**src/rtl/sync_fifo_flags.sv**
```systemverilog
// Single-clock FIFO with fill level, almost-full/empty thresholds, sticky error flags,
// synchronous flush and a selectable first-word-fall-through or registered read port.
module sync_fifo_flags #(
  parameter int unsigned ADDR_SIZE = 4,
  parameter int unsigned DATA_SIZE = 8,
  parameter bit          FWFT      = 1'b1
) (
  input  logic                 clk,
  input  logic                 rst,
  input  logic [DATA_SIZE-1:0] wr_data,
  input  logic                 wr_inc,
  output logic                 wr_full,
  input  logic                 rd_inc,
  output logic [DATA_SIZE-1:0] rd_data,
  output logic                 rd_empty,
  input  logic                 flush,
  input  logic [ADDR_SIZE:0]   af_thresh,
  input  logic [ADDR_SIZE:0]   ae_thresh,
  output logic [ADDR_SIZE:0]   level,
  output logic                 almost_full,
  output logic                 almost_empty,
  output logic                 overflow,
  output logic                 underflow,
  input  logic                 clr_err
);

  localparam int unsigned        Depth     = 1 << ADDR_SIZE;
  localparam logic [ADDR_SIZE:0] LevelFull = (ADDR_SIZE + 1)'(Depth);
  localparam logic [ADDR_SIZE:0] One       = (ADDR_SIZE + 1)'(1);

  logic [DATA_SIZE-1:0] mem_q [Depth];

  logic [ADDR_SIZE:0] wr_ptr_q, wr_ptr_d;
  logic [ADDR_SIZE:0] rd_ptr_q, rd_ptr_d;
  logic [ADDR_SIZE:0] level_q, level_d;
  logic               overflow_q, overflow_d;
  logic               underflow_q, underflow_d;

  logic                 wa, ra;
  logic                 ov_set, un_set;
  logic [ADDR_SIZE-1:0] wr_idx, rd_idx;

  // Pointer MSBs only exist so the pointers wrap at 2*Depth; the level register
  // carries the full/empty distinction instead.
  logic unused_ptr_msb;
  assign unused_ptr_msb = wr_ptr_q[ADDR_SIZE] ^ rd_ptr_q[ADDR_SIZE];

  assign wr_idx = wr_ptr_q[ADDR_SIZE-1:0];
  assign rd_idx = rd_ptr_q[ADDR_SIZE-1:0];

  assign rd_empty     = (level_q == '0);
  assign wr_full      = (level_q == LevelFull);
  assign level        = level_q;
  assign almost_full  = (level_q >= af_thresh);
  assign almost_empty = (level_q <= ae_thresh);
  assign overflow     = overflow_q;
  assign underflow    = underflow_q;

  assign wa     = wr_inc & ~wr_full & ~flush;
  assign ra     = rd_inc & ~rd_empty & ~flush;
  assign ov_set = wr_inc & wr_full & ~flush;
  assign un_set = rd_inc & rd_empty & ~flush;

  always_comb begin
    wr_ptr_d    = wr_ptr_q;
    rd_ptr_d    = rd_ptr_q;
    level_d     = level_q;
    overflow_d  = overflow_q;
    underflow_d = underflow_q;

    if (flush) begin
      wr_ptr_d = '0;
      rd_ptr_d = '0;
      level_d  = '0;
    end else begin
      if (wa) wr_ptr_d = wr_ptr_q + One;
      if (ra) rd_ptr_d = rd_ptr_q + One;
      unique case ({wa, ra})
        2'b10:   level_d = level_q + One;
        2'b01:   level_d = level_q - One;
        default: level_d = level_q;
      endcase
    end

    // A same-cycle set beats clr_err so no error event is ever lost.
    if (clr_err) begin
      overflow_d  = 1'b0;
      underflow_d = 1'b0;
    end
    if (ov_set) overflow_d  = 1'b1;
    if (un_set) underflow_d = 1'b1;
  end

  always_ff @(posedge clk) begin
    if (rst) begin
      wr_ptr_q    <= '0;
      rd_ptr_q    <= '0;
      level_q     <= '0;
      overflow_q  <= 1'b0;
      underflow_q <= 1'b0;
    end else begin
      wr_ptr_q    <= wr_ptr_d;
      rd_ptr_q    <= rd_ptr_d;
      level_q     <= level_d;
      overflow_q  <= overflow_d;
      underflow_q <= underflow_d;
    end
  end

  // Storage is not reset; only the write gate honours rst.
  always_ff @(posedge clk) begin
    if (wa && !rst) mem_q[wr_idx] <= wr_data;
  end

  if (FWFT) begin : g_fwft
    assign rd_data = mem_q[rd_idx];
  end else begin : g_reg
    logic [DATA_SIZE-1:0] rd_data_q;

    always_ff @(posedge clk) begin
      if (rst) begin
        rd_data_q <= '0;
      end else if (ra) begin
        rd_data_q <= mem_q[rd_idx];
      end
    end

    assign rd_data = rd_data_q;
  end

endmodule

```
**config.mk**
```make
export PLATFORM = asap7
export DESIGN_NAME = sync_fifo_flags
export DESIGN_NICKNAME = d
export VERILOG_FILES = /design/src/rtl/sync_fifo_flags.sv
export SDC_FILE = /design/constraint.sdc
export NUM_CORES = 1
export LEC_CHECK = 0
export BUFFER_PORTS_ARGS = -buffer_cell BUFx2_ASAP7_75t_R
export CAP_MARGIN = 15
export CORE_MARGIN = 1.5
export CORE_UTILIZATION = 60
export CORNER = TC
export DETAILED_ROUTE_END_ITERATION = 8
export GPL_ROUTABILITY_DRIVEN = 0
export PLACE_DENSITY = 0.8
export REMOVE_ABC_BUFFERS = 1
export SLEW_MARGIN = 5
export SYNTH_ARGS = -nofsm -noshare
export SYNTH_HDL_FRONTEND = slang
export SYNTH_SLANG_ARGS = --single-unit
export TNS_END_PERCENT = 10
```
**constraint.sdc**
```tcl
# times in ps, capacitances in fF
create_clock -name clk -period 830 [get_ports clk]
set_clock_uncertainty 20 [all_clocks]
set_input_delay 0 -clock clk [delete_from_list [all_inputs] [get_ports clk]]
set_output_delay 0 -clock clk [all_outputs]
set_load 1 [all_outputs]
```
# ---- Word level (Yosys, flattened, before mapping)
# Memories as Yosys holds them, arrays and structs flattened. A register that Yosys moved wholly into a read port is not among the register bits.
# Index checks and enable logic that the tools add are counted.
dict set report classes {
  n_addsub 4
  magnitude_cmp 2
  bitwise_logic 11
  reduce_logical 7
  n_eq_ne 3
  mux 8
}
# cell count
set op_table {}
lappend op_table {{5-bit by 1-bit adder with 5-bit output (second input constant)} 3}
lappend op_table {{5-bit one-hot mux with 2 select lines} 1}
lappend op_table {{1-bit AND} 8}
lappend op_table {{4-bit two-way mux} 2}
lappend op_table {{2-bit nonzero test} 3}
lappend op_table {{5-bit equality test (second input constant)} 1}
lappend op_table {{5-bit greater-or-equal comparator} 1}
lappend op_table {{5-bit less-or-equal comparator} 1}
lappend op_table {{5-bit logical NOT} 1}
lappend op_table {{1-bit two-way mux} 5}
lappend op_table {{5-bit by 1-bit subtractor with 5-bit output (second input constant)} 1}
lappend op_table {{1-bit NOT} 3}
lappend op_table {{2-bit by 1-bit equality test with 1-bit output (second input constant)} 1}
lappend op_table {{2-bit equality test (second input constant)} 1}
lappend op_table {{2-bit OR reduction} 1}
lappend op_table {{1-bit logical AND} 1}
lappend op_table {{1-bit logical NOT} 1}
dict set report totals {
  mem_bits_rw 128
  n_memories 1
  register_bits 17
  inputBits 24
}
# memory words word_bits rd rd_clocked_by_memory_dff write_ports line
set memory_table {}
lappend memory_table {mem_q 16 8 1 1 1 31} ;# logic [DATA_SIZE-1:0] mem_q [Depth];

# ---- Logic depth before layout (Yosys ltp)
# Gate-level depths: netlist of the first run.
dict set report depth {
  word_depth 7
  depth_mapped 10
}

# ---- Worst setup path before layout of the first run
# OpenSTA, ideal clock, no wires.
dict set report synth_path {
  kind {register to register}
  startpoint {reg level_q[3], in the netlist level[3]}
  endpoint {reg level_q[3], in the netlist level[3]}
  arrival_time_ps 326.3
  stages_incl_launch_ff 11
  setup_slack_ps 463.1
  required_time_ps 789.3
  setup_ps 20.7
  path_cell_list {DFFHQNx1 AND5x2 NOR3x1 AND2x2 FAx1 INVx1 FAx1 INVx1 OR3x1 AO21x1 OAI21x1}
}
dict set report synth_via {
  elab_chain_len 6
}
# item line
set synth_lines {}
lappend synth_lines {{from (decl)} 35} ;# logic [ADDR_SIZE:0] level_q, level_d;
lappend synth_lines {{from (signal assigned)} 104} ;# level_q <= level_d;
lappend synth_lines {{5-bit logical NOT *} 51} ;# assign rd_empty = (level_q == '0);
lappend synth_lines {{named net rd_empty} 15} ;# output logic rd_empty,
lappend synth_lines {{1-bit NOT *} 60} ;# assign ra = rd_inc & ~rd_empty & ~flush;
lappend synth_lines {{1-bit AND * (2 in a row)} 60}
lappend synth_lines {{2-bit by 1-bit equality test with 1-bit output or 2-bit equality test (tied branches)} 78} ;# unique case ({wa, ra})
lappend synth_lines {{5-bit one-hot mux with 2 select lines or 2-bit nonzero test (tied branches)} --}
# The timed path passes the listed nets; every way through them passes the cells marked *.
# A chain may end at the register's enable or synchronous reset.

==> results of run 1 <==
registers in the layout, summed over array words and instances, names as in the netlist, named ones only:
signal     count
rd_ptr_q       4
level          5
overflow       1
wr_ptr_q       4
underflow      1
mem_q        128
Yosys cell counts (2+ instances only):
master / instances
NOR3x2: 3
FAx1: 2
OR2x2: 9
OA21x2: 81
XNOR2x2: 5
AND3x1: 15
OA211x2: 59
NOR2x1: 10
MAJx2: 6
BUFx6f: 5
INVx1: 80
AND4x1: 4
OR5x1: 2
NAND2x1: 186
DFFHQNx1: 147
OR3x1: 26
AOI21x1: 2
BUFx2: 43
AO21x1: 35
OR4x2: 3
BUFx3: 18
BUFx4f: 3
AND2x2: 10
OR4x1: 9
BUFx12f: 5
OAI21x1: 59
kinds of logic after synthesis:
logic type,after synthesis,synth area share (%)
AND/OR/NAND/NOR,280,23.9
AO/OA/AOI/OAI,240,24.1
buffers and inverters,155,9.94
flip-flops,147,39.9
adder cells (fa/ha/maj),9,1.25
XOR/XNOR,6,0.895
path summary, 6_finish.rpt:
check	to	slack, ps
setup / recovery	rd_data[1]	296
hold reg to reg	mem_q[10][1]$_DFFE_PP_	31
setup reg to reg	level[3]$_SDFFE_PP0P_	427
hold / removal	mem_q[1][1]$_DFFE_PP_	3
worst register-to-register path, delay by kind of cell, from the launching register on:
kind	cells	stage delay [ps]
and+or+nand+nor	4	147
buffers and inverters	3	55
adders and majority gates	2	60
AOI/OAI and AO/OA	2	34
DFF	1	77
power by group through the flow:
stage / clock network [mW] / logic (mW) / registers [mW]
finish: 0.255 / 0.0575 / 0.231
CTS: 0.256 / 0.0571 / 0.232
floorplan: 0 / 0.0386 / 0.237
global placement: 0 / 0.0518 / 0.238
detailed placement: 0 / 0.0523 / 0.238
global route: 0.262 / 0.0602 / 0.232
layer usage:
metal,vias up,global-route usage (%)
M4,38,3.15
M3,418,21.1
M6,0,0
M7,-,0
M2,3958,20.9
M1,2857,-
M5,0,2.09
stage by stage:
stage | utilization (%) | area [um2] | total power [mW] | instances
6_report | 66.8 | 118 | 0.544 | 997
4_1_cts | 66.7 | 118 | 0.544 | 995
3_5_place_dp | 60.4 | 107 | 0.290 | 905
2_1_floorplan | - | 100 | 0.276 | 763
3_3_place_gp | 60.4 | 107 | 0.289 | 905
5_1_grt | 66.8 | 118 | 0.554 | 997
area by class of cell:
class | count | share of cell area, %
clock buffer | 28 | 5.57
clock inverter | 4 | 0.309
inverter | 81 | 3.04
multi-input combinational | 535 | 45.8
sequential | 147 | 36.4
tap | 98 | 2.42
timing repair buffer | 104 | 6.46
==> results.py, run 1 <==
metrics = {
    "clocking": {
        "cts_root_buf": "BUFx4",
        "htree_levels": 4,
        "hold_buffers": 58,
        "cts_tree": "done",
        "path_clk_slew_ps": 15,
        "cts_buffers": 17,
        "clock_path_buffers": 2,
        "postCtsSetupBuffers": 0,
        "cts_resized": 0,
        "clkLatencyLatePin_ps": 84,
        "cts.sinks": 147,
    },
    "finish": {
        "final_common_cell": "NAND2x1",
        "syn2layout_area_growth_pct": 9.60,
        "drive_gt1_share_pct": 35.6,
        "multi_input_area_um2": 54.0,
        "seq_area_um2": 42.9,
        "antenna_cells": 0,
        "final_cell_mix": "NAND2x1 (186), DFFHQNx1 (146), BUFx2 (103)",
        "fin_nets": 912,
        "n_fill_cell": 866,
    },
    "logic_synthesis": {
        "synth_cell_type_count": 36,
        "synthArstFlopShare_pct": 0,
        "syn_area_per_cell_um2": 0.129,
        "ys_seq_area_share_pct": 39.9,
        "ys_top_cells_by_area": "DFFHQNx1 (40%), NAND2x1 (15%), OA21x2 (7.7%), OA211x2 (6.4%), OAI21x1 (6.4%)",
        "synth_top_flop_cell": "DFFHQNx1",
        "ys_seq_elements": 147,
        "yosysTopAreaCell": "DFFHQNx1",
        "postSynthCellCount": 837,
        "ys_warn_count": 1,
        "synth_top_area_share_pct": 39.9,
        "mappedNetlistArea_um2": 108,
    },
    "worst_setup_path": {
        "arrival_ps": 514,
        "crit_path_start_kind": "flip-flop",
        "cp_max_fo": 49,
        "path_buf_inv": 3,
        "r2r-start": "level[3]$_SDFFE_PP0P_",
        "crit_path_end_kind": "output port",
        "criticalPathCategory": "reg -> out",
        "worst-path-stages": 7,
        "reg2reg_depth": 11,
        "worstPathCellList": "BUFx3 > INVx1 > OA211x2 > OR3x1 > AND3x1 > AO21x1 > BUFx2",
        "cpLargestDelayFamily": "buffers and inverters",
        "cp.required_ps": 810,
        "cp_slowest_stage_delay_ps": 120,
        "slowest_stage": "INVx1",
    },
    "job": {
        "maxCapViolations": 0,
    },
    "timing": {
        "hold_ws_ps": 3.01,
        "worst-slew-pin-transition_ps": 231,
        "layout_setup_ws_ps": 296,
        "fin_crit_ps": 534,
        "fmax_mhz": 1870,
        "max_slew_margin_pct": 27.8,
        "rsz0062_at_grt": "no",
        "period_share_pct": 64.4,
        "drv_slew": 0,
        "fin_setup_tns_ps": 0,
        "setup-violations-final": 0,
        "finalHoldViolCount": 0,
    },
    "detailed_routing": {
        "m4WireLength_um": 213,
        "first_iter_violations": 179,
        "avgRoutedWirePerCell_um": 2.09,
        "drt-pass1-iter-count": 4,
        "drt_wl_total_um": 2080,
        "topRoutingLayerUsed": "M5",
        "wl_m2_um": 751,
        "drc_errors": 0,
        "routed_via_density": 7.29,
        "wl_m3_um": 1080,
        "num_vias": 7271,
        "postRouteAntennaNets": 0,
    },
    "floorplanning": {
        "ioPinCount": 43,
        "coreArea_um2": 176,
        "start_util_pct": 61.0,
        "die_y_um": 16.4,
        "die_area_um2": 269,
        "die_w_um": 16.4,
        "row_count": 49,
    },
    "global_routing": {
        "grt_pass1_wl_um": 3350,
        "grt.total_usage_pct": 9.78,
        "grt_pass1_vias": 6769,
        "grt_max_degree": 66,
        "grt-ovfl-total": 0,
    },
    "power": {
        "comb_power_share_pct": 10.6,
        "irDropWorstVdd_uv": 1560,
        "power.density_nw_per_um2": 4610,
        "switching_share_pct": 21.6,
        "p_int_mw": 0.426,
        "p_sw_mw": 0.117,
        "leakagePower_nw": 117,
        "seqPwrFrac_pct": 42.6,
        "p_clk_share_pct": 46.9,
    },
    "outcome": {
        "status": "complete, no violations",
    },
    "place": {
        "dpl.hpwl_um": 1380,
        "post-place-ws_ps": 395,
        "io_buffer_count": 42,
    },
    "min_path": {
        "min-delay-start": "wr_data[1]",
        "hold_depth": 5,
        "hold_class": "in -> reg",
    },
}
Note: power is estimated with default switching activity, not from simulation.
==> run 2: changes to the inputs <==
--- a/config.mk
+++ b/config.mk
@@ -8,11 +8,11 @@
 export BUFFER_PORTS_ARGS = -buffer_cell BUFx2_ASAP7_75t_R
 export CAP_MARGIN = 15
 export CORE_MARGIN = 1.5
-export CORE_UTILIZATION = 60
+export CORE_UTILIZATION = 55
 export CORNER = TC
 export DETAILED_ROUTE_END_ITERATION = 8
 export GPL_ROUTABILITY_DRIVEN = 0
-export PLACE_DENSITY = 0.8
+export PLACE_DENSITY = 0.78
 export REMOVE_ABC_BUFFERS = 1
 export SLEW_MARGIN = 5
 export SYNTH_ARGS = -nofsm -noshare
==> constraint.sdc (replaced) <==
# times in ps, capacitances in fF
create_clock -name clk -period 440 [get_ports clk]
set_clock_uncertainty 20 [all_clocks]
set_input_delay 0 -clock clk [delete_from_list [all_inputs] [get_ports clk]]
set_output_delay 0 -clock clk [all_outputs]
set_load 1 [all_outputs]
==> run 2 against run 1 <==
  * Via count decreased by 1.4%
  * Critical path depth decreased by 1
  * Cell count increased by 1.4%
  * Worst setup slack got worse by 280 ps
  * Largest cell class unchanged
  * Sequential share of layout area about the same
  * Core utilization decreased by 5.3 points
==> results.py, run 2 (synthesis gave the netlist of run 1 again) <==
metrics = {
    "timing": {
        "finalHoldViolCount": 0,
        "fin_crit_ps": 422,
        "drv_slew": 0,
        "max_slew_margin_pct": 44.0,
        "fin_setup_tns_ps": 0,
        "worst-slew-pin-transition_ps": 179,
        "rsz0062_at_grt": "no",
        "period_share_pct": 95.8,
        "fmax_mhz": 2370,
        "hold_ws_ps": 4.98,
        "setup-violations-final": 0,
    },
    "worst_setup_path": {
        "cp.required_ps": 420,
        "arrival_ps": 402,
        "cp_max_fo": 64,
        "crit_path_end_kind": "output port",
        "criticalPathCategory": "reg -> out",
        "crit_path_start_kind": "flip-flop",
    },
    "detailed_routing": {
        "first_iter_violations": 185,
        "wl_m2_um": 775,
        "m4WireLength_um": 178,
        "postRouteAntennaNets": 0,
        "drt_wl_total_um": 1930,
        "routed_via_density": 7.09,
        "wl_m3_um": 946,
        "drc_errors": 0,
        "num_vias": 7167,
        "avgRoutedWirePerCell_um": 1.91,
        "drt-pass1-iter-count": 4,
    },
    "floorplanning": {
        "die_area_um2": 288,
        "ioPinCount": 43,
        "die_y_um": 17.0,
        "start_util_pct": 56.1,
        "coreArea_um2": 192,
        "row_count": 51,
        "die_w_um": 17.0,
    },
    "place": {
        "io_buffer_count": 42,
        "dpl.hpwl_um": 1260,
    },
    "global_routing": {
        "grt-ovfl-total": 0,
        "grt_max_degree": 65,
        "grt_pass1_wl_um": 3110,
        "grt.total_usage_pct": 8.35,
        "grt_pass1_vias": 6494,
    },
    "clocking": {
        "cts_tree": "done",
        "cts_buffers": 17,
        "htree_levels": 4,
        "cts_root_buf": "BUFx4",
        "clkLatencyLatePin_ps": 85,
        "cts.sinks": 147,
        "clock_path_buffers": 2,
        "path_clk_slew_ps": 15,
        "cts_resized": 0,
    },
    "outcome": {
        "status": "complete, no violations",
    },
    "finish": {
        "drive_gt1_share_pct": 36.3,
        "largest_reg_flops": 128,
        "syn2layout_area_growth_pct": 9.75,
        "final_common_cell": "NAND2x1",
        "fin_nets": 922,
        "max_flop_register": "mem_q",
        "final_cell_mix": "NAND2x1 (186), DFFHQNx1 (146), BUFx2 (106)",
        "antenna_cells": 0,
    },
    "min_path": {
        "hold_class": "in -> reg",
    },
    "job": {
        "maxCapViolations": 0,
    },
    "power": {
        "leakagePower_nw": 117,
        "irDropWorstVdd_uv": 4400,
        "power_mw": 0.975,
        "power.density_nw_per_um2": 8260,
    },
}
[run 2: cell count changes in the layout (fill, tap and decap cells not counted)]
cell	change
BUFx24	-2
INVx6	-1
INVx5	+2
BUFx2	+3
INVx3	+2
BUFx6f	+1
BUFx3	+6
BUFx10	-1
[run 2: worst max-delay path, stage by stage (launching register included)]
cell      delay (ps)
DFFHQNx3          90
BUFx6f            52
OA211x2           57
OR3x1             31
AND3x1            19
AO21x1            23
BUFx2             20
[run 2: per-stage QoR]
step	worst slack, ps	cells	instance area [um2]	util (%)
global placement	62.1	916	107	56.0
CTS	28.5	1010	118	61.5
global route	5.73	1011	118	61.5
floorplan	-171	763	100	-
finish	18.4	1011	118	61.5
detailed placement	56.8	916	107	56.0
[run 2: power by group]
| part | total, mW | internal, mW | switching (mW) |
|---|---|---|---|
| Sequential | 0.436 | 0.421 | 0.0148 |
| Combinational | 0.107 | 0.0623 | 0.0446 |
| Clock | 0.432 | 0.269 | 0.164 |
[run 2: cell type report]
cell class / count / area [um2]
Inverter: 81 / 3.59
Multi-Input combinational cell: 535 / 54.0
Clock inverter: 7 / 0.598
Fill cell: 1012 / 73.8
Timing Repair Buffer: 114 / 8.50
Clock buffer: 25 / 5.48
Sequential cell: 147 / 42.9
Tap cell: 102 / 2.97
[run 2: repair_timing]
item	CTS	global route
hold buffers	62	1
hold endpoints to repair	147	4
setup buffers	0	0
[run 2: worst paths after layout]
| kind | from | endpoint | slack [ps] | cells past startpoint |
|---|---|---|---|---|
| max | flip-flop | rd_data[7] | 18 | 6 |
| min | rd_inc | flip-flop | 5 | 7 |
| max reg2reg | level[1]$_SDFFE_PP0P_ | level[3]$_SDFFE_PP0P_ | 38 | 11 |
| min reg2reg | mem_q[5][5]$_DFFE_PP_ | mem_q[5][5]$_DFFE_PP_ | 32 | 1 |
[run 2: routing by layer]
metal	up-vias	GRT usage, %	share of wire (%)
M4	32	3.15	9.2
M6	0	0	0
M3	329	16.5	49
M7	-	0	0
M5	0	1.90	1.6
M2	3930	19.1	40
M1	2876	-	-
==> run 3: changes to the inputs <==
--- a/config.mk
+++ b/config.mk
@@ -12,7 +12,7 @@
 export CORNER = TC
 export DETAILED_ROUTE_END_ITERATION = 8
 export GPL_ROUTABILITY_DRIVEN = 0
-export PLACE_DENSITY = 0.78
+export PLACE_DENSITY = 0.79
 export REMOVE_ABC_BUFFERS = 1
 export SLEW_MARGIN = 5
 export SYNTH_ARGS = -nofsm -noshare
==> run 3 against run 2 <==
  * Design area fell by 0.95%
  * Hold slack worse by 1.3 ps
  * Routed wire length increased by 0.83%
  * Flip-flop and latch count unchanged
  * Clock power down 13%
  * Worst setup slack got worse by 0.059 ps
  * Combinational power barely moved
  * First-iteration DRC count shrank 5.9%
  * Sequential share of layout area increased by 0.35 points
  * Clock-buffer cell count grew 5
  * Maximum frequency about the same
  * Via count decreased by 0.46%
  * Critical path type unchanged
==> results.py, run 3 (synthesis gave the netlist of run 1 again) <==
metrics = {
    "power": {
        "irDropWorstVdd_uv": 3050,
        "power_mw": 0.917,
        "comb_power_share_pct": 11.6,
        "p_sw_mw": 0.203,
        "p_int_mw": 0.714,
        "leakagePower_nw": 115,
        "seqPwrFrac_pct": 47.6,
        "switching_share_pct": 22.1,
        "power.density_nw_per_um2": 7840,
        "p_clk_share_pct": 40.9,
    },
    "clocking": {
        "cts_resized": 0,
        "cts_root_buf": "BUFx4",
        "hold_buffers": 58,
        "cts_buffers": 17,
        "postCtsSetupBuffers": 0,
        "path_clk_slew_ps": 15,
        "cts_tree": "done",
        "clkLatencyLatePin_ps": 84,
        "cts.sinks": 147,
        "clock_path_buffers": 2,
        "htree_levels": 4,
    },
    "global_routing": {
        "grt-ovfl-total": 0,
        "grt_max_degree": 62,
        "grt_pass1_wl_um": 3100,
        "grt.total_usage_pct": 8.33,
        "grt_pass1_vias": 6505,
    },
    "place": {
        "dp_cells": 916,
        "io_buffer_count": 42,
        "dpl.hpwl_um": 1220,
    },
    "timing": {
        "max_slew_margin_pct": 46.8,
        "fin_crit_ps": 422,
        "worst-slew-pin-transition_ps": 170,
        "fmax_mhz": 2370,
        "drv_slew": 0,
        "finalHoldViolCount": 0,
        "period_share_pct": 95.8,
        "rsz0062_at_grt": "no",
        "setup-violations-final": 0,
    },
    "worst_setup_path": {
        "cp.required_ps": 420,
        "slowest_stage": "DFFHQNx3",
        "worstPathCellList": "BUFx6f > OA211x2 > OR3x1 > AND3x1 > AO21x1 > BUFx2",
        "cp_slowest_stage_delay_ps": 96,
        "arrival_ps": 402,
        "cp_max_fo": 61,
        "crit_path_start_kind": "flip-flop",
        "criticalPathCategory": "reg -> out",
        "crit_path_end_kind": "output port",
    },
    "min_path": {
        "hold_class": "in -> reg",
    },
    "floorplanning": {
        "ioPinCount": 43,
        "die_w_um": 17.0,
        "die_area_um2": 288,
        "die_y_um": 17.0,
        "row_count": 51,
        "start_util_pct": 56.1,
        "coreArea_um2": 192,
    },
    "finish": {
        "max_flop_register": "mem_q",
        "antenna_cells": 0,
        "drive_gt1_share_pct": 36.0,
        "final_cells": 1006,
        "final_common_cell": "NAND2x1",
        "final_cell_mix": "NAND2x1 (186), DFFHQNx1 (146), BUFx2 (107)",
        "largest_reg_flops": 128,
        "syn2layout_area_growth_pct": 8.70,
        "fin_nets": 918,
    },
    "detailed_routing": {
        "drc_errors": 0,
        "drt_wl_total_um": 1950,
        "drt-pass1-iter-count": 4,
        "first_iter_violations": 174,
        "postRouteAntennaNets": 0,
        "num_vias": 7134,
        "routed_via_density": 7.09,
        "avgRoutedWirePerCell_um": 1.94,
    },
    "outcome": {
        "status": "complete, no violations",
    },
    "job": {
        "maxCapViolations": 0,
    },
}
==> run 3: final timing paths <==
path                               start                      to  slack, ps  cells after the start
setup / recovery               flip-flop              rd_data[7]         18                      6
hold / removal                wr_data[3]   mem_q[3][3]$_DFFE_PP_          4                      5
setup reg to reg   level[0]$_SDFFE_PP0P_   level[3]$_SDFFE_PP0P_         40                     11
hold reg to reg   mem_q[10][2]$_DFFE_PP_  mem_q[10][2]$_DFFE_PP_         32                      1
==> run 3: final cells by class <==
type	count	area (um2)
clock buffers	30	5.12
clock inverters	1	0.0729
repair buffers	110	8.27
flip-flops and latches	147	42.9
well taps	102	2.97
inverters	81	3.59
fillers	1063	74.9
multi-input cells	535	54.0
==> run 3: metrics by stage <==
step	util, %	instance area (um2)	hold slack (ps)	setup TNS, ps	worst slack, ps
floorplan	-	100	-12.5	-1370	-171
global placement	56.0	107	15.2	0	62.4
detailed placement	56.0	107	16.4	0	55.2
CTS	60.9	117	0.377	0	23.5
global route	60.9	117	1.08	0	5.72
finish	60.9	117	3.64	0	18.3
==> run 3: layer usage <==
layer  routed length [um]  share of wire (%)  up-vias  global-route usage, %
M3                    977                 50      315                   17.3
M6                      0                  0        0                      0
M5                     22                1.1        0                   1.43
M7                      0                  0        -                      0
M4                    181                9.3       23                   2.79
M1                      -                  -     2868                      -
M2                    766                 39     3928                   18.9
==> run 3: power by group through the flow <==
stage / Sequential, mW / Clock [mW] / Combinational, mW
2_1_floorplan: 0.448 / 0 / 0.0728
3_3_place_gp: 0.448 / 0 / 0.0972
3_5_place_dp: 0.448 / 0 / 0.0978
4_1_cts: 0.437 / 0.377 / 0.106
5_1_grt: 0.437 / 0.389 / 0.111
6_report: 0.436 / 0.375 / 0.106
==> run 3: worst max-delay path, delay by kind of cell, from the launching register on <==
| kind | cells | cell delay (ps) |
|---|---|---|
| AO/OA/AOI/OAI | 2 | 79 |
| buffers and inverters | 2 | 68 |
| flip-flops | 1 | 96 |
| AND/OR/NAND/NOR | 2 | 49 |
